## config.mk

```make
export PLATFORM = ihp-sg13g2
export DESIGN_NAME = bin_mult_seq
export DESIGN_NICKNAME = d
export VERILOG_FILES = /design/src/rtl/bnn_pkg.sv /design/src/rtl/bin_mult_seq.sv
export SDC_FILE = /design/constraint.sdc
export NUM_CORES = 1
export LEC_CHECK = 0
export ABC_CLOCK_PERIOD_IN_PS = 1000
export BUFFER_PORTS_ARGS = -buffer_cell sg13g2_buf_2
export CORE_MARGIN = 25
export CORE_UTILIZATION = 44
export DETAILED_ROUTE_END_ITERATION = 10
export GPL_TIMING_DRIVEN = 0
export PLACE_DENSITY = 0.8
export SLEW_MARGIN = 25
export SYNTH_ARGS = -nofsm -noshare
export SYNTH_HDL_FRONTEND = slang
export SYNTH_SLANG_ARGS = --single-unit
```

## constraint.sdc

```tcl
create_clock -name clk -period 1 [get_ports clk]
set_clock_uncertainty 0.1 [all_clocks]
set_input_delay 0.05 -clock clk [delete_from_list [all_inputs] [get_ports clk]]
set_output_delay 0.05 -clock clk [all_outputs]
set_load 0.005 [all_outputs]
```

## src/rtl/bnn_pkg.sv

```systemverilog
// Shared definitions for the binary-network sequencer.
//   N_ROWS / ROW_W : window geometry (7 rows of 7 bits)
//   OP_*           : bit positions inside the 5-bit datapath opcode
//   state_t        : sequencer FSM states
//   op_acc()       : builds the accumulate opcode for a given row
package bnn_pkg;

  localparam int N_ROWS = 7;
  localparam int ROW_W  = 7;
  localparam int CNT_W  = 3;
  localparam int OP_W   = 5;

  localparam int OP_CLR     = 0;
  localparam int OP_SEL_LSB = 1;
  localparam int OP_SEL_MSB = 3;
  localparam int OP_ADD     = 4;

  localparam logic [OP_W-1:0] OP_NONE  = 5'b00000;
  localparam logic [OP_W-1:0] OP_CLEAR = 5'b00001;

  typedef enum logic [2:0] {
    IDLE = 3'd0,
    LOAD = 3'd1,
    CLR  = 3'd2,
    ACC  = 3'd3,
    CAPT = 3'd4
  } state_t;

  // Accumulate opcode: add bit set, row select in [3:1], clear bit low.
  function automatic logic [OP_W-1:0] op_acc(input logic [CNT_W-1:0] row);
    logic [OP_W-1:0] op;
    op = OP_NONE;
    op[OP_ADD] = 1'b1;
    op[OP_SEL_MSB:OP_SEL_LSB] = row;
    return op;
  endfunction

endpackage

```

## src/rtl/bin_mult_seq.sv

```systemverilog
// Sequencer for one 7x7 binary window evaluation.
// Optionally streams 7 weight rows into the datapath, clears its
// accumulator, steps through the 7 rows accumulating, then captures the
// accumulator into result and pulses done.
// Ports:
//   clk, rst         : clock, synchronous active-high reset
//   start, load_w    : request an evaluation (load_w = stream new weights)
//   abort            : cancel and return to IDLE
//   w_valid, w_data  : weight row source
//   w_ready          : block accepts a weight row (LOAD only)
//   w_en, w_input    : datapath weight shift enable / row
//   opcode           : datapath command {add, row[2:0], clear}
//   popcnt_add       : datapath accumulator value
//   busy, done       : status; done is a one-cycle pulse with result valid
//   result           : captured accumulator, held until the next done
module bin_mult_seq
  import bnn_pkg::*;
(
  input  logic                    clk,
  input  logic                    rst,
  input  logic                    start,
  input  logic                    load_w,
  input  logic                    abort,
  input  logic                    w_valid,
  input  logic [ROW_W-1:0]        w_data,
  output logic                    w_ready,
  output logic                    w_en,
  output logic [ROW_W-1:0]        w_input,
  output logic [OP_W-1:0]         opcode,
  input  logic signed [ROW_W-1:0] popcnt_add,
  output logic                    busy,
  output logic                    done,
  output logic signed [ROW_W-1:0] result
);

  localparam logic [CNT_W-1:0] LAST = CNT_W'(N_ROWS - 1);

  state_t           state;
  logic [CNT_W-1:0] cnt;   // beat counter in LOAD, row counter in ACC
  logic             beat;

  assign w_ready = (state == LOAD);
  assign beat    = w_valid & w_ready;
  assign w_en    = beat;
  assign w_input = w_data;
  assign busy    = (state != IDLE);

  // NOTE: every register here is written with <= so all of them update
  // from the same pre-edge values; blocking assignments would make the
  // result depend on statement order.
  always_ff @(posedge clk) begin
    if (rst) begin
      // NOTE: result is a single register, not a memory, so clearing it on
      // reset is cheap and gives a defined value before the first done.
      state  <= IDLE;
      cnt    <= '0;
      opcode <= OP_NONE;
      done   <= 1'b0;
      result <= '0;
    end else begin
      // Pulse-style outputs default low; the opcode is registered so it
      // lines up with the state it belongs to.
      done   <= 1'b0;
      opcode <= OP_NONE;

      if (abort) begin
        // Abort beats every transition, including a start in IDLE.
        state  <= IDLE;
        cnt    <= '0;
        opcode <= OP_CLEAR;
      end else begin
        unique case (state)
          IDLE: begin
            if (start) begin
              cnt <= '0;
              if (load_w) begin
                state <= LOAD;
              end else begin
                state  <= CLR;
                opcode <= OP_CLEAR;
              end
            end
          end

          LOAD: begin
            if (beat) begin
              if (cnt == LAST) begin
                cnt    <= '0;
                state  <= CLR;
                opcode <= OP_CLEAR;
              end else begin
                cnt <= cnt + 1'b1;
              end
            end
          end

          CLR: begin
            cnt    <= '0;
            state  <= ACC;
            opcode <= op_acc('0);
          end

          ACC: begin
            if (cnt == LAST) begin
              cnt   <= '0;
              state <= CAPT;
            end else begin
              cnt    <= cnt + 1'b1;
              opcode <= op_acc(cnt + 1'b1);
            end
          end

          CAPT: begin
            // The last accumulate has landed by now; done follows in IDLE.
            result <= popcnt_add;
            done   <= 1'b1;
            state  <= IDLE;
          end

          default: begin
            state <= IDLE;
            cnt   <= '0;
          end
        endcase
      end
    end
  end

endmodule

```

==> impl_results.md, run 1 <==
- Status: finished with violations
- Failing checks: negative setup slack
- CP Class: register to register
- RSZ-0062 raised after global routing: true
- DRT Pass-1 Iters: 3
- Seq cells post-synth: 19
- Worst-path fanout max: 8
- Die area: 12800 um^2
- Reg area: 936 um^2
- Initial Util: 46.4%
- Core area: 3770 um^2
- Fin worst setup slack: -64.9 ps
- Initial DRC count: approximately 130
- Post-placement worst setup slack: -71.4 ps
- Sequential share of the synthesized area: 53.2%
- Slowest stage delay, CP: 230 ps
- Crit path buf inv count: 1
- Ports: 43
- Largest family of logic cells by synthesized area: simple AND/OR/NAND/NOR gates
- Max-fanout violation count: 0
- Mux cell area share after synthesis: 11.4%
- DRC viols: 0
- Tmin final: 1060 ps
- Cell row count: 16
- Clock Path Buffers: 2
- CTS root buf: buf_2
- Worst Path Arrival: 1040 ps
- Fin crit share: 106%
- Post-Syn Area: 1750 um^2
- HPWL after DPL: a little over 3000 um
- Slew headroom: 93.0%
- Xor/xnor share of the synthesized area: less than 1%
- Max Slew Vio Count: 0
- CTS tree: done
- Vias in the first global route: 932
- Fin Setup TNS: -268 ps
- CP delay by family, top: simple AND/OR/NAND/NOR gates
- Hold Crit Depth: 3
- CP max-delay cell: dfrbpq_2
- Area added between synthesis and finish: 45.8%
- Reg2reg setup slack: -60 ps
- Compound-Gate Fraction of Synth Area: 5.80%
- Endpoint of the worst-slack reg-to-reg timing path: result[0]
- Multi-input logic area: 728 um^2
- Global-route wire length before repair: 5970 um
- Max Fclk: 0.939 GHz
- Post-layout util: approximately 68%
- Mapped Avg Cell Area: 17.7 um^2
- Via count: around 900
- Fraction of layout cells with a size suffix above 1: 31.8%
- Max Cap Viol: 0
- Tot GR Track Use: 4.50%
- Hold endpoint: state[1]
- CP Data Required Time: 970 ps
- Fill cell count: 183
- Max IR drop VDD: 0.00438 V
- Worst min path class: primary input to register
- RD Place Congestion: ~0.54
- CP endpoint kind: register
- Well tap count: 0
- P_leak: approximately 93 nW
- Final wirelength: 4170 um
- Ant. Diodes: 0
- Worst R2R Start: state[0]
- CTS Buf Count: 5
- Simple-Gate Fraction of Synth Area: 22.2%
- Ys Warns: 1
- Worst Tran Pin Value: 175 ps
- Remaining antenna violation count after routing: 0
- Die Wd: 113 um
- H-tree lvl count: 2
- Port buffer count: 35
- Register-to-Register Path Depth: 5
- Post-synth cell types: 26
- Worst-path clk slew: 60 ps
- Largest net degree at the start of global routing: 9
- Nets: 200
- Via density: 5.01
- Skew-Pair Late Insertion Delay: 200 ps
- Final setup vio count: 9
- Startpoint type of the worst setup path: register
- Hold Violations, Final: 0
- DR WL/cell: 23.3 um
- CP startpoint: state[0]
- CP cell instances: nor2_2 -> nand3b_1 -> buf_8 -> mux2_1 -> nor2b_2
- Clock sinks: 19
- Cells after Synth: 99
- Hold Startpoint: load_w
- Chip height: around 110 um
- Initial antenna violation count: 0
- Remaining Overflow, GRT: 0
- Pwr dens: 571 nW/um^2
sequential cells by signal, summed over array words and instances, names as in the netlist:
| name | count |
|---|---|
| result | 7 |
| opcode | 5 |
| cnt | 3 |
| state | 3 |
| done | 1 |
timing repair:
item	4_1_cts	5_1_grt
pin swaps	2	4
gates resized for setup	6	10
endpoints found under the setup margin	14	17
hold buffers	5	5
setup buffers	4	6
endpoints found under the hold margin	6	5
area by class of cell:
| cell class | count | area share (%) |
|---|---|---|
| plain buffers | 9 | 3.27 |
| clock buffers | 5 | 1.78 |
| clock inverters | 1 | 0.213 |
| inverters | 5 | 1.07 |
| multi-input cells | 64 | 28.5 |
| flip-flops and latches | 19 | 36.7 |
| tie cells | 19 | 5.40 |
| repair buffers | 57 | 23.1 |
layout by cell type, fill, tap and decap left out, types with 4 or more instances in the layout:
master         Yosys  routed
buf_2              1      44
tiehi              1      19
dfrbpq_1          19      16
buf_1              8      15
mux2_1            11      11
dlygate4sd3_1      0      10
nor3_1             7       7
nor2b_1            8       7
inv_1              5       6
nor2_2             1       4
nand2_1            5       4
a21oi_1            4       4
worst max path at each step:
stage               depth (start not counted)   endpoint  slack [ps]
global placement                            4   state[1]         -50
finish                                      5  result[0]         -60
detailed placement                          4   state[1]         -70
floorplan                                   4   state[1]          10
CTS                                         5  result[0]         -30
global route                                5  result[0]        -130
Yosys cell counts, drive strengths merged:
master,count,area [um^2]
nand2,5,36.3
xnor2,1,14.5
tiehi,1,7.26
mux2,11,200
nand3b,3,38.1
buf,10,81.6
or3,2,25.4
o21ai,3,27.2
nand3,1,9.07
nor2b,9,85.3
nor2,7,54.4
a22oi,1,10.8
a21oi,4,36.3
a221oi,1,14.5
a21o,1,12.7
dfrbpq,19,931
nand2b,3,27.2
and2,2,18.1
nor3,7,63.5
or2,1,9.07
inv,5,27.2
nor4,2,21.8
cells by family after synthesis:
kind of cell / Yosys count
AND/OR/NAND/NOR: 42
flip-flops: 19
buffers and inverters: 15
multiplexers: 11
AO/OA/AOI/OAI: 10
XOR/XNOR: 1
other: 1
metrics by stage:
stage	power (mW)	hold WS (ps)	instance area [um^2]	std cells
global route	1.52	5.07	2550	179
floorplan	1.11	53.5	1880	117
detailed placement	1.16	118	2210	154
global placement	1.15	119	2200	152
CTS	1.44	2.60	2390	169
finish	1.46	10.9	2550	179
worst min-delay path: stages:
cell and delay, ps:
buf_2 70, a21oi_1 60, mux2_1 100
power by group:
part / switching [mW] / internal [mW]
clock: 0.172 / 0.103
combinational: 0.0657 / 0.0813
sequential: 0.00610 / 1.03
metal layers:
metal / vias to the layer above / wire [um] / GRT usage [%]
Metal1: 483 / - / -
Metal3: 14 / 1850 / 7.48
Metal5: - / 0 / 0
Metal4: 0 / 47 / 0
Metal2: 399 / 2270 / 10.9
Power figures use the tool's default switching activity.
==> inputs of run 2 (changes only) <==
REMOVE_ABC_BUFFERS = 1   (was not set)
==> run 2 against run 1 <==
  * Total power fell by 2.7%
  * Critical path type unchanged
  * Critical path depth shrank 1
  * Count of clock-buffer cells in the layout is the same
  * Routed wire length down 12%
  * Hold slack worse by 11 ps
  * The flow still finishes with violations (negative setup slack)
  * Largest cell class unchanged
  * Critical endpoint is now state[1]
==> impl_results.md, run 2 (synthesis gave the netlist of run 1 again) <==
- Status: finished with violations
- Failing checks: negative setup slack
- Worst R2R Start: state[0]
- Max Cap Viol: 0
- Fin worst setup slack: -26.1 ps
- Worst min path class: primary input to output port
- Remaining Overflow, GRT: 0
- Initial DRC count: 138
- Max reg flops: 7
- Worst Tran Pin Value: 184 ps
- Initial Util: 46.4%
- Int Pwr: roughly 1.2 mW
- CP max-delay cell: dfrbpq_2
- Max IR drop VDD: 0.00347 V
- Well tap count: 0
- Clk pwr share: 18.0%
- Metal4 routed WL: 186 um
- RSZ-0062 raised after global routing: true
- Design area: about 2400 um^2
- CP endpoint kind: register
- Die Wd: around 110 um
- Port buffer count: 28
- Initial antenna violation count: 0
- H-tree lvl count: 2
- Hold WS: 0.0314 ps
- Core area: 3770 um^2
- DRC viols: 0
- Ant. Diodes: 0
- Ports: 43
- Via count: around 890
- DR WL/cell: roughly 22 um
- Tmin final: 1030 ps
- Worst-path fanout max: 7
- Fin Setup TNS: -77.7 ps
- Die area: 12800 um^2
- Fin crit share: 103%
- Clock sinks: 19
- Max Fclk: 0.975 GHz
- Pwr dens: 588 nW/um^2
- Worst Path Arrival: 1000 ps
- Cell repeated most along the worst path: mux2_1
- Slew headroom: 92.7%
- HPWL after DPL: 2590 um
- Area added between synthesis and finish: 37.9%
- Metal2 wire length: 2050 um
- Cell row count: 16
- RD Place Congestion: approximately 0.51
- CP Class: register to register
- Clock Path Buffers: 2
- Tot GR Track Use: under 10%
- Final setup vio count: 4
- Nets: 186
- Global-route wire length before repair: 5520 um
- Comb pwr share: 8.8%
- Fraction of power consumed by sequential logic: 73.1%
- WL Metal3: 1400 um
- Vias in the first global route: a little over 800
- Remaining antenna violation count after routing: 0
- CTS tree: done
- Endpoint of the worst-slack reg-to-reg timing path: state[1]
- Hold endpoint: w_input[0]
- Max-fanout violation count: 0
- Startpoint type of the worst setup path: register
- Largest reg by FF count: result
- Slowest stage delay, CP: around 240 ps
- CTS root buf: buf_2
- Chip height: 113 um
- Largest net degree at the start of global routing: 9
- Hold Crit Depth: 0
- Skew-Pair Late Insertion Delay: 190 ps
- Commonest cells after routing, fill and taps aside: buf_2 (37), tiehi (19), dfrbpq_1 (16)
- Total power: 1.42 mW
- Final wirelength: 3660 um
- Max Slew Vio Count: 0
- Commonest non-fill, non-tap cell in the layout: buf_2
- Hold Violations, Final: 0
- CP startpoint: state[0]
- CP cell instances: mux2_1 -> or3_1 -> o21ai_1 -> mux2_1
- Fraction of layout cells with a size suffix above 1: 32.1%
- CP Data Required Time: about 970 ps
- Post-place instance area: 2070 um^2
- Top Registers: result (7), opcode (5)
- Hold Startpoint: w_data[0]
- Switch share: 15.5%
- Via density: 5.38
- CTS Buf Count: 5
- Worst-path clk slew: roughly 60 ps
- P_leak: 100 nW
- DRT Pass-1 Iters: 4
- Switching power of the nets: 0.220 mW
- Register-to-Register Path Depth: 4
- Reg2reg setup slack: -30 ps
[run 2: timing repair]
item / 4_1_cts / 5_1_grt
pin swaps: 3 / 3
hold buffers: 5 / 1
resized for setup: 5 / 11
endpoints found under the hold margin: 5 / 1
setup buffers: 11 / 5
endpoints found under the setup margin: 16 / 20
[run 2: worst max-delay path by stage]
stage / endpoint / slack, ps
final: state[1] / -30
after global routing: cnt[1] / -90
after global placement: result[5] / -250
after floorplan: result[0] / -100
after detailed placement: result[6] / -300
after CTS: w_en / 7
[run 2: stage by stage]
stage,util [%],cells,setup slack (ps)
2_1_floorplan,-,107,-102
3_3_place_gp,54.4,135,-253
3_5_place_dp,54.8,137,-299
4_1_cts,61.2,159,7.36
5_1_grt,64.0,165,-87.4
6_report,64.0,165,-26.1
[run 2: layer usage]
metal	GRT usage, %	vias up	share of wire, %
Metal5	0	-	0.52
Metal4	0	2	5.1
Metal3	5.73	39	38
Metal2	11.3	388	56
Metal1	-	459	-
[run 2: power by group through the flow]
stage	Sequential [mW]	Combinational [mW]	Clock [mW]
3_5_place_dp	1.05	0.0846	0
2_1_floorplan	1.05	0.0461	0
5_1_grt	1.04	0.138	0.308
3_3_place_gp	1.05	0.0809	0
4_1_cts	1.04	0.109	0.266
6_report	1.04	0.125	0.256
[run 2: layout make-up]
cell class	count	area, um^2
fill	189	1360
tie	19	138
multi-input combinational	64	749
timing repair buffer	52	513
sequential	19	936
clock inverter	1	5.44
inverter	5	27.2
clock buffer	5	45.4
[run 2: worst max-delay path: cells and delay by family, from the launching register on]
family	cells	cell delay [ps]
simple gates	1	150
compound gates	1	60
flops	1	240
mux	2	360
==> inputs of run 3 (changes only) <==
CORE_MARGIN = 24   (was 25)
RECOVER_POWER = 50   (was not set)
==> run 3 against run 2 <==
  * Critical path depth rose by 1
  * The run still ends with negative setup slack unresolved
  * Non-clock buffer count fell by 2
  * Count of clock-buffer cells in the layout did not move
  * Hold slack did not move
  * Global-route usage rose by 0.20 points
  * Via count rose by 2.4%
  * Sequential cell count did not move
  * Worst setup slack got worse by 2.4 ps
  * Sequential power barely moved
  * Combinational power fell by 3%
  * Core utilization fell by 1.8 points
==> impl_results.md, run 3 (synthesis gave the netlist of run 1 again) <==
- Clk pwr share: a little under a fifth
- Slew headroom: approximately 91%
- Fill cell count: roughly 190
- DRT Pass-1 Iters: 4
- Max reg flops: 7
- Remaining antenna violation count after routing: 0
- Die Wd: 111 um
- Hold Crit Depth: 0
- Worst Path Arrival: 990 ps
- HPWL after DPL: just under 3000 um
- Initial DRC count: around 120
- Final setup vio count: 8
- Switch share: 16.2%
- Well tap count: 0
- Max IR drop VDD: between 0.004 and 0.005 V
- Worst min path class: primary input to output port
- Clock Path Buffers: 2
- Commonest non-fill, non-tap cell in the layout: buf_2
- Commonest cells after routing, fill and taps aside: buf_2 (29), tiehi (19), buf_1 (19)
- Ports: between 40 and 50
- Worst-path fanout max: 8
- Ant. Diodes: 0
- Largest reg by FF count: result
- Switching power of the nets: 0.230 mW
- Reg2reg setup slack: -30 ps
- DR WL/cell: ~25 um
- Total power: 1.42 mW
- RD Place Congestion: approximately 0.5
- Top Registers: result (7), opcode (5)
- Max-fanout violation count: 0
- Skew-Pair Late Insertion Delay: 190 ps
- Hold Startpoint: w_data[0]
- WL Metal3: about 1400 um
- CP Data Required Time: roughly 960 ps
- Status: finished with violations
- P_leak: 103 nW
- Via density: 5.58
- CTS tree: done
- Register-to-Register Path Depth: 5
- Tot GR Track Use: 4.29%
- Comb pwr share: 8.5%
- Largest net degree at the start of global routing: 9
- Top routing layer in use: Metal5
- Fin worst setup slack: -28.4 ps
- Fraction of layout cells with a size suffix above 1: 26.4%
- Max Cap Viol: 0
- CTS root buf: buf_2
- Area added between synthesis and finish: 35.1%
- Post-place instance area: 2070 um^2
- Cell row count: 16
- Initial antenna violation count: 0
- Max Slew Vio Count: 0
- Chip height: 111 um
- RSZ-0062 raised after global routing: true
- Failing checks: negative setup slack
- Metal2 wire length: 2400 um
- Hold endpoint: w_input[0]
- Fraction of power consumed by sequential logic: 72.8%
- Hold Violations, Final: 0
- Fin crit share: 103%
- Worst R2R Start: state[0]
- Global-route wire length before repair: 5710 um
- Nets: 184
- Hold WS: 0.0314 ps
- Startpoint type of the worst setup path: register
- Die area: 12300 um^2
- Via count: 909
- DRC viols: 0
- CP Class: register to register
- CP endpoint kind: register
- H-tree lvl count: 2
- Endpoint of the worst-slack reg-to-reg timing path: result[4]
- Remaining Overflow, GRT: 0
- Worst-path clk slew: 60 ps
- Initial Util: 46.0%
- CTS Buf Count: 5
- Int Pwr: 1.19 mW
- Worst Tran Pin Value: 237 ps
- Metal4 routed WL: 183 um
- Vias in the first global route: 875
- Core area: roughly 3800 um^2
- Final wirelength: 4010 um
- Tmin final: 1030 ps
- Pwr dens: 602 nW/um^2
- Clock sinks: 19
- Design area: 2370 um^2
- Port buffer count: 28
- Max Fclk: 0.972 GHz
[run 3: changes by cell type in the layout (fill, tap and decap cells not counted), sizes merged]
cell | before | now
buf | 51 | 50
dlygate4sd3 | 6 | 5
[run 3: power by group through the flow]
stage	clock [mW]	combinational (mW)	sequential (mW)
floorplan	0	0.0461	1.05
global placement	0	0.0811	1.05
detailed placement	0	0.0863	1.05
CTS	0.276	0.106	1.04
global route	0.310	0.131	1.03
finish	0.266	0.121	1.04
[run 3: final cells by class]
type                    instances  area [um^2]  area share (%)
tie cells                      19          138            5.83
inverters                       5         27.2            1.15
flip-flops and latches         19          936            39.6
clock inverters                 1         5.44           0.230
repair buffers                 50          475            20.1
clock buffers                   5         45.4            1.92
multi-input cells              64          738            31.2
[run 3: worst max-delay path by stage]
| stage | start | to | slack (ps) | cells past startpoint |
|---|---|---|---|---|
| finish | state[0] | result[4] | -30 | 5 |
| global route | state[0] | result[2] | -90 | 5 |
| CTS | state[0] | result[0] | -6 | 5 |
| detailed placement | state[1] | result[4] | -360 | 4 |
| global placement | state[0] | result[6] | -250 | 4 |
| floorplan | state[0] | result[0] | -100 | 4 |
[run 3: per-stage QoR]
stage | std cells | utilization [%] | setup TNS [ps] | worst slack, ps
finish | 163 | 62.2 | -120 | -28.4
global route | 163 | 62.2 | -750 | -89.3
CTS | 156 | 59.6 | -10.9 | -6.04
detailed placement | 137 | 54.4 | -2860 | -359
global placement | 135 | 54.0 | -1800 | -253
floorplan | 107 | - | -713 | -102
[run 3: worst max-delay path, stage by stage (launching register included)]
cell and delay, ps:
dfrbpq_2 220, nor2_2 100, nand3b_1 110, buf_4 130, mux2_1 150, nor2b_1 90
[run 3: layer usage]
metal,up-vias,global-route usage (%)
Metal1,453,-
Metal2,413,12.3
Metal3,41,5.58
Metal4,2,0.154
Metal5,-,0
[run 3: repair_timing]
action / CTS / global route
hold buffers: 3 / 2
endpoints found under the hold margin: 5 / 4
setup endpoints to repair: 16 / 17
pin swaps: 5 / 7
gates resized for setup: 7 / 8
setup buffers: 10 / 5
